`src/rtl/montgomery_multiplier_iter.sv`:
```
// Iterative radix-2 Montgomery multiplier: S = X*Y*2^-N mod M.
// Consumes BPC bits of X per clock with valid/ready handshakes on both sides.
// Build option: define MONT_FINAL_SUB_EN to add the final conditional
// subtraction (FIN state) so that S is fully reduced (0 <= S < M).
// Without it S is the raw accumulator (0 <= S < 2M, congruent mod M).
module montgomery_multiplier_iter #(
  parameter int N   = 16,
  parameter int BPC = 1
) (
  input  logic         clk,
  input  logic         rst,
  input  logic         in_valid,
  output logic         in_ready,
  input  logic [N-1:0] X,
  input  logic [N-1:0] Y,
  input  logic [N-1:0] M,
  output logic         out_valid,
  input  logic         out_ready,
  output logic [N:0]   S,
  output logic         err,
  output logic         busy
);

  localparam int CW = $clog2(N + 1);
  localparam logic [CW-1:0] LAST_COUNT = CW'(N - BPC);
  localparam logic [CW-1:0] STEP_COUNT = CW'(BPC);

  localparam logic [1:0] IDLE = 2'd0;
  localparam logic [1:0] RUN  = 2'd1;
`ifdef MONT_FINAL_SUB_EN
  localparam logic [1:0] FIN  = 2'd2;
`endif
  localparam logic [1:0] DONE = 2'd3;

  generate
    if ((N < 4) || ((N % BPC) != 0)) begin : g_param_check
      $error("montgomery_multiplier_iter: need N >= 4 and N %% BPC == 0");
    end
  endgenerate

`ifdef MONT_FINAL_SUB_EN
  // Reduce an accumulator known to be below 2M into [0, M).
  function automatic logic [N:0] final_sub(input logic [N+1:0] a, input logic [N-1:0] m);
    logic [N+1:0] mw;
    logic [N+1:0] d;
    mw = {2'b00, m};
    d  = a - mw;
    if (a >= mw) begin
      final_sub = d[N:0];
    end else begin
      final_sub = a[N:0];
    end
  endfunction
`endif

  logic [1:0]    state_r;
  logic [N+1:0]  acc_r;
  logic [CW-1:0] count_r;
  logic [N-1:0]  x_r;
  logic [N-1:0]  y_r;
  logic [N-1:0]  m_r;
  logic [N:0]    s_r;
  logic          err_r;
  logic          out_valid_r;
  logic          in_ready_r;
  logic          busy_r;
  logic [N+1:0]  acc_step_s;

  assign in_ready  = in_ready_r;
  assign out_valid = out_valid_r;
  assign S         = s_r;
  assign err       = err_r;
  assign busy      = busy_r;

  // BPC unrolled reduction steps on the low bits of the shifting X register.
  always_comb begin
    logic [N+2:0] sum_v;
    logic         q_v;
    sum_v      = {(N+3){1'b0}};
    q_v        = 1'b0;
    acc_step_s = acc_r;
    for (int k = 0; k < BPC; k++) begin
      q_v   = acc_step_s[0] ^ (x_r[k] & y_r[0]);
      sum_v = {1'b0, acc_step_s}
            + (x_r[k] ? {3'b000, y_r} : {(N+3){1'b0}})
            + (q_v    ? {3'b000, m_r} : {(N+3){1'b0}});
      acc_step_s = sum_v[N+2:1];
    end
  end

  // Control FSM, operand capture, accumulator and registered outputs.
  always_ff @(posedge clk or negedge rst) begin
    if (!rst) begin
      state_r     <= IDLE;
      acc_r       <= {(N+2){1'b0}};
      count_r     <= {CW{1'b0}};
      x_r         <= {N{1'b0}};
      y_r         <= {N{1'b0}};
      m_r         <= {N{1'b0}};
      s_r         <= {(N+1){1'b0}};
      err_r       <= 1'b0;
      out_valid_r <= 1'b0;
      in_ready_r  <= 1'b1;
      busy_r      <= 1'b0;
    end else begin
      case (state_r)
        IDLE: begin
          if (in_valid && in_ready_r) begin
            x_r        <= X;
            y_r        <= Y;
            m_r        <= M;
            in_ready_r <= 1'b0;
            busy_r     <= 1'b1;
            if (!M[0]) begin
              // Even modulus: no Montgomery inverse exists, report at once.
              state_r     <= DONE;
              err_r       <= 1'b1;
              s_r         <= {(N+1){1'b0}};
              out_valid_r <= 1'b1;
            end else begin
              state_r <= RUN;
              err_r   <= 1'b0;
              acc_r   <= {(N+2){1'b0}};
              count_r <= {CW{1'b0}};
            end
          end
        end
        RUN: begin
          acc_r   <= acc_step_s;
          x_r     <= x_r >> BPC;
          count_r <= count_r + STEP_COUNT;
          if (count_r == LAST_COUNT) begin
`ifdef MONT_FINAL_SUB_EN
            state_r     <= FIN;
`else
            state_r     <= DONE;
            s_r         <= acc_step_s[N:0];
            out_valid_r <= 1'b1;
`endif
          end
        end
`ifdef MONT_FINAL_SUB_EN
        FIN: begin
          s_r         <= final_sub(acc_r, m_r);
          state_r     <= DONE;
          out_valid_r <= 1'b1;
        end
`endif
        DONE: begin
          if (out_ready) begin
            state_r     <= IDLE;
            out_valid_r <= 1'b0;
            in_ready_r  <= 1'b1;
            busy_r      <= 1'b0;
          end
        end
        default: begin
          state_r     <= IDLE;
          out_valid_r <= 1'b0;
          in_ready_r  <= 1'b1;
          busy_r      <= 1'b0;
        end
      endcase
    end
  end

endmodule

```
`config.mk`:
```
export PLATFORM = asap7
export DESIGN_NAME = montgomery_multiplier_iter
export DESIGN_NICKNAME = d
export VERILOG_FILES = /design/src/rtl/montgomery_multiplier_iter.sv
export SDC_FILE = /design/constraint.sdc
export NUM_CORES = 1
export LEC_CHECK = 0
export ABC_AREA = 1
export BUFFER_PORTS_ARGS = -buffer_cell BUFx2_ASAP7_75t_R
export CAP_MARGIN = 20
export CORE_ASPECT_RATIO = 0.75
export CORE_MARGIN = 1
export CORE_UTILIZATION = 47
export CORNER = TC
export DETAILED_ROUTE_END_ITERATION = 7
export PLACE_DENSITY = 0.71
export SETUP_SLACK_MARGIN = 10.0
export SYNTH_ARGS = -nofsm -noshare
export SYNTH_HDL_FRONTEND = slang
export SYNTH_SLANG_ARGS = --single-unit
```
`constraint.sdc`:
```
# times in ps, capacitances in fF
create_clock -name clk -period 470 [get_ports clk]
set_input_delay 94 -clock clk [delete_from_list [all_inputs] [get_ports clk]]
set_output_delay 94 -clock clk [all_outputs]
set_load 0.5 [all_outputs]
```
==> impl_metrics.tcl, run 1 <==
set metrics [dict create \
    finalHoldWorstSlack_ps 37.98 \
    end_kind "flop" \
    ys_ff_latch 94 \
    finalHoldViolCount 0 \
    synth_warnings 1 \
    start_util_pct 48.30 \
    row_count 42 \
    wl_m4_um 148 \
    syn-cell-area_um2 84.59 \
    maxCapViolCount 0 \
    nets 891 \
    numPortBuffers 72 \
    timing.final.ws_setup_ps -2.998 \
    overflow 0 \
    worstPathMaxFanout 14 \
    start_kind "flop" \
    cts_tree "done" \
    p_switching_mw 0.7588 \
    hp-class "in -> async" \
    fin_area_um2 98.97 \
    crit_family "buffers and inverters" \
    cp_cell_sequence "NOR2x1, XOR2x2, BUFx6f, NAND2x2, FAx1, BUFx3, FAx1, INVx1, NAND2x1, AOI22x1, INVx1, OAI21x1, AO21x1, XOR2x2, NAND2x1, AOI21x1" \
    crit_slowest_cell "DFFASRHQNx1" \
    clkSlewWorstSetupHoldPaths_ps 28 \
    ff_latch_area_um2 35.63 \
    p_per_area_nw_per_um2 16840 \
    clockPowerShare_pct 8.6 \
    p_comb_share_pct 65.0 \
    dr.first_iter.drc_count 99 \
    fin_crit_sh_pct 100.6 \
    worstPathArrival_ps 521 \
    synth_top_cell_by_area "DFFASRHQNx1" \
    wire_per_inst_um 1.753 \
    die_h_um 13.62 \
    wl_m3_um 804 \
    clock-sinks 94 \
    h-tree-depth 3 \
    clockBufferDepth 2 \
    ys_seq_area_share_pct 42.12 \
    internal_power_mw 0.9077 \
    postRouteAntennaNets 0 \
    n_antenna_cell 0 \
    seqPwrFrac_pct 26.4 \
    fin_tns_setup_ps -2.998 \
    core-area_um2 175.1 \
    fp.dieW_um 17.49 \
    violations "negative setup slack" \
    status "finished with violations" \
    grt_max_degree 51 \
    yosysTopAreaCellShare_pct 42.12 \
    grt_setup_unrepaired "yes" \
    vias_per_cell 6.452 \
    m2_length_um 594 \
    final_cell_mix "AO21x1, INVx1, DFFASRHQNx1, TIEHIx1, BUFx2" \
    grt_pass1_vias 5741 \
    grt.total_usage_pct 8.627 \
    p_total_mw 1.667 \
    switching_share_pct 45.53 \
    slowest_delay_ps 66 \
    drv_slew 0 \
    final_util_pct 56.51 \
    skew_ps 4.572 \
    post_dp_cell_area_um2 96.04 \
    cts_inserted_buffers 9 \
    gp_congestion 0.5776 \
    layout_commonest_cell "AO21x1" \
    drtPass1Iterations 4 \
    dp_slack_ps -20.89 \
    dp_hpwl_mm 1.237 \
    drive_gt1_share_pct 24.03 \
    crit_type "reg -> reg" \
    setup_viol 1 \
    finalWirelength_mm 1.599 \
    drc 0 \
    fmax_ghz 2.114 \
    clockRootBuffer "BUFx4" \
    synthCells 639 \
    die_area_um2 238.2 \
    ys_types 30 \
    grt_pass1_wl_mm 2.637 \
    crit_required_ps 518 \
    fin_cells 912 \
    ios 73 \
    peakVddDrop_mv 5.693 \
    cp.buffers_inverters 4 \
    fillers 950 \
    max-slew-margin-rel_pct 39.95 \
    clock_latency_ps 67 \
    p_leak_nw 67.81 \
    synth.area.top_cells "DFFASRHQNx1, AO21x1, NOR2x1" \
    area_growth_pct 16.99 \
    dpl.cell_count 884 \
    fin_crit_ps 473.0 \
    worstMarginPinSlew_ps 192.2 \
    multi_input_area_um2 41.98 \
    vias 5884 \
    syn_avg_cell_area_um2 0.1324 \
]
## layer usage
metal / up-vias / global-route usage [%] / share of wire, %
M1: 2261 / - / -
M6: 0 / 0 / 0
M7: - / 0 / 0
M2: 3250 / 18.88 / 37
M3: 317 / 17.90 / 50
M5: 0 / 2.265 / 3.3
M4: 56 / 3.005 / 9.3
## timing repair
item,in CTS,in global routing
hold buffers,0,0
pin swaps,8,12
resized for setup,1,3
setup endpoints to repair,15,25
setup buffers,4,8
## sequential cells by signal, summed over array words and instances, names as in the netlist, 2 cells and up
signal,flops
m_r,16
y_r,16
x_r,16
state_r,2
acc_r,18
S,17
count_r,5
## path summary, 6_finish.rpt
check,from,endpoint,slack [ps],depth (start not counted)
worst max-delay path,y_r[0],S[12],-3,16
max in group asynchronous,rst,x_r[7],323,2
worst max register to register,y_r[0],S[12],-3,16
min in group clk,Y[0],y_r[0],44,2
worst min-delay path,rst,y_r[13],38,1
worst min register to register,busy,busy,57,1
## kinds of logic after synthesis
kind of cell | share of synthesized area, %
AO/OA/AOI/OAI | 19.08
XOR/XNOR | 3.033
adder cells (fa/ha/maj) | 4.016
buffers and inverters | 8.290
flip-flops | 42.12
other | 0.05171
AND/OR/NAND/NOR | 23.41
## power by group through the flow
| stage | sequential (mW) | combinational (mW) | clock (mW) |
|---|---|---|---|
| final | 0.440 | 1.08 | 0.144 |
| after global routing | 0.446 | 1.14 | 0.153 |
| after CTS | 0.441 | 1.06 | 0.146 |
| after detailed placement | 0.448 | 1.04 | 0 |
| after global placement | 0.446 | 1.03 | 0 |
| after floorplan | 0.437 | 0.932 | 0 |
## layout make-up
class                      count  area share, %
clock buffer                  11          1.341
clock inverter                 5         0.4862
inverter                     103          4.655
multi-input combinational    416          42.41
sequential                    94          36.00
tap                           84          2.475
tie                           94          4.154
timing repair buffer         105          8.471
## cell usage after synthesis, drive strengths merged
master     number
AOI21          30
OR3             2
AOI22           2
OAI21          16
AND3           43
NAND2          58
NOR2           71
INV           103
NAND3           3
NOR3            1
OA211           1
DFFASRHQN      94
AO32            4
AO21          101
TIEHI           1
XNOR2           4
OA21            9
FA             16
AND2           36
BUF            25
MAJ             1
OAI22           1
OR2             5
XOR2           12
No activity file was read; power rests on OpenSTA's default activity.
==> run 2: changes to the inputs <==
--- a/config.mk
+++ b/config.mk
@@ -8,7 +8,6 @@
 export ABC_AREA = 1
 export BUFFER_PORTS_ARGS = -buffer_cell BUFx2_ASAP7_75t_R
 export CAP_MARGIN = 20
-export CORE_ASPECT_RATIO = 0.75
 export CORE_MARGIN = 1
 export CORE_UTILIZATION = 47
 export CORNER = TC
==> impl_metrics.tcl, run 2 (synthesis gave the netlist of run 1 again) <==
set metrics [dict create \
    grt_setup_unrepaired "yes" \
    fin_crit_ps 467.0 \
    drive_gt1_share_pct 23.85 \
    dpl.cell_count 897 \
    crit_required_ps 516 \
    fin_tns_setup_ps 0 \
    clockBufferDepth 2 \
    drv_slew 0 \
    grt_max_degree 53 \
    cts_tree "done" \
    die_h_um 15.42 \
    slowest_delay_ps 65 \
    die_area_um2 237.6 \
    fin_crit_sh_pct 99.37 \
    numPortBuffers 72 \
    switching_share_pct 45.03 \
    cp_cell_sequence "NOR2x1, XOR2x2, BUFx6f, NAND2x2, FAx1, BUFx3, FAx1, INVx1, NAND2x1, AOI22x1, INVx1, OAI21x1, AO21x1, XOR2x2, NAND2x1, AOI21x1" \
    worstPathArrival_ps 514 \
    start_kind "flop" \
    drc 0 \
    postRouteAntennaNets 0 \
    cts_inserted_buffers 9 \
    status "finished, final reports clean" \
    clockPowerShare_pct 8.3 \
    clock-sinks 94 \
    worstPathMaxFanout 14 \
    fin_cells 924 \
    seqPwrFrac_pct 26.5 \
    ios 73 \
    hp-class "in -> async" \
    nets 891 \
    crit_type "reg -> reg" \
    end_kind "flop" \
    regMostFlops "acc_r" \
    layout_commonest_cell "AO21x1" \
    max-slew-margin-rel_pct 40.82 \
    setup_viol 0 \
    crit_slowest_cell "DFFASRHQNx1" \
    row_count 49 \
    final_cell_mix "AO21x1, INVx1, DFFASRHQNx1, TIEHIx1, BUFx2" \
    peakVddDrop_mv 4.188 \
    overflow 0 \
    finalHoldViolCount 0 \
    dr.first_iter.drc_count 170 \
    drtPass1Iterations 4 \
    crit_family "buffers and inverters" \
    wire_per_inst_um 1.727 \
    worstMarginPinSlew_ps 189.4 \
    dp_hpwl_mm 1.227 \
    p_total_mw 1.663 \
    h-tree-depth 3 \
    vias 5768 \
    n_antenna_cell 0 \
    maxCapViolCount 0 \
    clock_latency_ps 65 \
    fp.dieW_um 15.42 \
    fmax_ghz 2.141 \
    p_leak_nw 67.66 \
    start_util_pct 47.94 \
    skew_ps 3.998 \
    gp_congestion 0.6144 \
    finalWirelength_mm 1.596 \
    largest_reg_flops 18 \
    p_comb_share_pct 65.2 \
    grt.total_usage_pct 8.393 \
    internal_power_mw 0.9139 \
    cp.buffers_inverters 4 \
    core-area_um2 176.5 \
    vias_per_cell 6.242 \
    grt_pass1_wl_mm 2.636 \
    area_growth_pct 17.29 \
    clkSlewWorstSetupHoldPaths_ps 26 \
    clockRootBuffer "BUFx4" \
    grt_pass1_vias 5724 \
    p_per_area_nw_per_um2 16760 \
    p_switching_mw 0.7487 \
]
run 2: layout make-up:
| cell class | count | area (um^2) |
|---|---|---|
| fillers | 972 | 77.24 |
| multi-input cells | 416 | 41.96 |
| flip-flops and latches | 94 | 35.63 |
| repair buffers | 105 | 8.384 |
| inverters | 103 | 4.622 |
| tie cells | 94 | 4.112 |
| well taps | 98 | 2.858 |
| clock buffers | 14 | 1.648 |
run 2: per-stage QoR:
stage          util, %  cell area, um^2  hold WS (ps)  setup WS (ps)
2_1_floorplan        -            88.81         55.19         -16.90
3_3_place_gp     54.61            96.36         56.86         -11.63
3_5_place_dp     54.61            96.36         57.31         -20.47
4_1_cts          55.74            98.36         45.49          7.392
5_1_grt          56.23            99.22         39.82         -14.87
6_report         56.23            99.22         39.45          2.974
run 2: power by group through the flow:
stage	combinational (mW)	clock [mW]	sequential, mW
floorplan	0.932	0	0.437
global placement	1.03	0	0.446
detailed placement	1.04	0	0.449
CTS	1.06	0.140	0.442
global route	1.14	0.147	0.447
finish	1.08	0.138	0.441
run 2: final timing paths:
| kind | start | endpoint | slack [ps] | cells after the start |
|---|---|---|---|---|
| worst max-delay path | x_r[0] | S[12] | 3 | 16 |
| worst min-delay path | rst | y_r[15] | 39 | 1 |
| worst max register to register | x_r[0] | S[12] | 3 | 16 |
| worst min register to register | m_r[0] | m_r[0] | 57 | 1 |
| max in group asynchronous | rst | acc_r[7] | 322 | 2 |
| min in group clk | Y[0] | y_r[0] | 48 | 2 |
run 2: metal layers:
metal  share of wire (%)  wire, um  vias to the layer above  track usage, %
M7                     0         0                        -               0
M6                     0         0                        0               0
M5                   3.3        53                        0           2.525
M4                   7.1       113                       60           2.299
M3                    54       867                      233           18.41
M2                    35       562                     3217           17.45
M1                     -         -                     2258               -
run 2: timing repair:
action | CTS | global route
endpoints found under the setup margin | 14 | 24
hold buffers | 0 | 0
setup buffers | 4 | 9
pin swaps | 3 | 12
resized for setup | 0 | 1
==> run 3: changes to the inputs <==
--- a/config.mk
+++ b/config.mk
@@ -13,6 +13,7 @@
 export CORNER = TC
 export DETAILED_ROUTE_END_ITERATION = 7
 export PLACE_DENSITY = 0.71
+export RECOVER_POWER = 100
 export SETUP_SLACK_MARGIN = 10.0
 export SYNTH_ARGS = -nofsm -noshare
 export SYNTH_HDL_FRONTEND = slang
==> impl_metrics.tcl, run 3 (synthesis gave the netlist of run 1 again) <==
set metrics [dict create \
    largest_reg_flops 18 \
    grt.total_usage_pct 8.393 \
    final_cell_mix "AO21x1, INVx1, DFFASRHQNx1, TIEHIx1, BUFx2" \
    worstMarginPinSlew_ps 255.1 \
    crit_type "reg -> reg" \
    dp_hpwl_mm 1.227 \
    peakVddDrop_mv 4.134 \
    wl_m3_um 867 \
    regMostFlops "acc_r" \
    dp_slack_ps -20.47 \
    gp_congestion 0.6144 \
    clock_latency_ps 66 \
    p_leak_nw 67.09 \
    cts_tree "done" \
    finalHoldViolCount 0 \
    setup_viol 0 \
    core-area_um2 176.5 \
    h-tree-depth 3 \
    finalWirelength_mm 1.599 \
    nets 891 \
    fin_crit_ps 466.6 \
    fin_crit_sh_pct 99.28 \
    dpl.cell_count 897 \
    n_antenna_cell 0 \
    drc 0 \
    status "finished, final reports clean" \
    vias_per_cell 6.245 \
    fmax_ghz 2.143 \
    overflow 0 \
    holdBufCountCts 0 \
    start_util_pct 47.94 \
    p_per_area_nw_per_um2 16740 \
    skew_ps 4.004 \
    postRouteAntennaNets 0 \
    fp.dieW_um 15.42 \
    clock-sinks 94 \
    numPortBuffers 72 \
    end_kind "flop" \
    area_growth_pct 16.96 \
    drv_slew 0 \
    grt_pass1_vias 5724 \
    wl_m4_um 114 \
    cts_inserted_buffers 9 \
    clockRootBuffer "BUFx4" \
    max-slew-margin-rel_pct 20.30 \
    grt_pass1_wl_mm 2.636 \
    ios 73 \
    drtPass1Iterations 3 \
    clkSlewWorstSetupHoldPaths_ps 26 \
    maxCapViolCount 0 \
    die_h_um 15.42 \
    fin_cells 924 \
    dr.first_iter.drc_count 149 \
    vias 5770 \
    layout_commonest_cell "AO21x1" \
    timing.final.ws_setup_ps 3.370 \
    grt_max_degree 53 \
    drive_gt1_share_pct 23.49 \
    start_kind "flop" \
    worstPathArrival_ps 513 \
    die_area_um2 237.6 \
    worstPathMaxFanout 14 \
    fin_area_um2 98.94 \
    wire_per_inst_um 1.731 \
    crit_required_ps 517 \
    post_dp_cell_area_um2 96.36 \
    clockBufferDepth 2 \
    row_count 49 \
    finalHoldWorstSlack_ps 47.96 \
    m2_length_um 563 \
    grt_setup_unrepaired "yes" \
    hp-class "in -> reg" \
]
-- run 3: metrics by stage --
stage | util [%] | TNS, ps | power [mW]
5_1_grt | 56.07 | -76.73 | 1.730
6_report | 56.07 | 0 | 1.657
3_5_place_dp | 54.61 | -72.74 | 1.488
3_3_place_gp | 54.61 | -24.80 | 1.475
2_1_floorplan | - | -61.37 | 1.369
4_1_cts | 55.74 | 0 | 1.640
-- run 3: layout make-up --
cell class,count,area (um^2)
fillers,977,77.52
multi-input cells,416,41.90
flip-flops and latches,94,35.63
repair buffers,105,8.238
inverters,103,4.549
tie cells,94,4.112
well taps,98,2.858
clock buffers,14,1.648
-- run 3: worst paths after layout --
path	start	end	slack (ps)	cells past startpoint
worst max-delay path	x_r[0]	S[12]	3	16
worst min-delay path	X[15]	x_r[15]	48	2
worst max register to register	x_r[0]	S[12]	3	16
worst min register to register	m_r[0]	m_r[0]	57	1
max in group asynchronous	rst	acc_r[7]	238	2
min in group asynchronous	rst	y_r[15]	59	1
-- run 3: repair_timing --
action | 4_1_cts | 5_1_grt
setup buffers | 4 | 9
endpoints found under the setup margin | 14 | 24
pin swaps | 3 | 12
gates resized for setup | 0 | 1
-- run 3: power breakdown --
| part | internal [mW] | switching [mW] | total, mW |
|---|---|---|---|
| clock | 0.0636 | 0.0747 | 0.138 |
| sequential | 0.374 | 0.0657 | 0.440 |
| combinational | 0.472 | 0.606 | 1.08 |
| total | 0.910 | 0.747 | 1.66 |
-- run 3: critical path, cell delays in order (launching register included) --
cell and delay, ps:
DFFASRHQNx1 65, NOR2x1 20, XOR2x2 40, BUFx6f 27, NAND2x2 13, FAx1 55
BUFx3 27, FAx1 23, INVx1 19, NAND2x1 19, AOI22x1 14, INVx1 14
OAI21x1 21, AO21x1 28, XOR2x2 35, NAND2x1 10, AOI21x1 14
-- run 3: layer usage --
layer  up-vias  share of wire [%]  GRT usage [%]
M1        2258                  -              -
M2        3208                 35          17.45
M3         246                 54          18.41
M4          58                7.1          2.299
M5           0                3.3          2.525
M6           0                  0              0
M7           -                  0              0
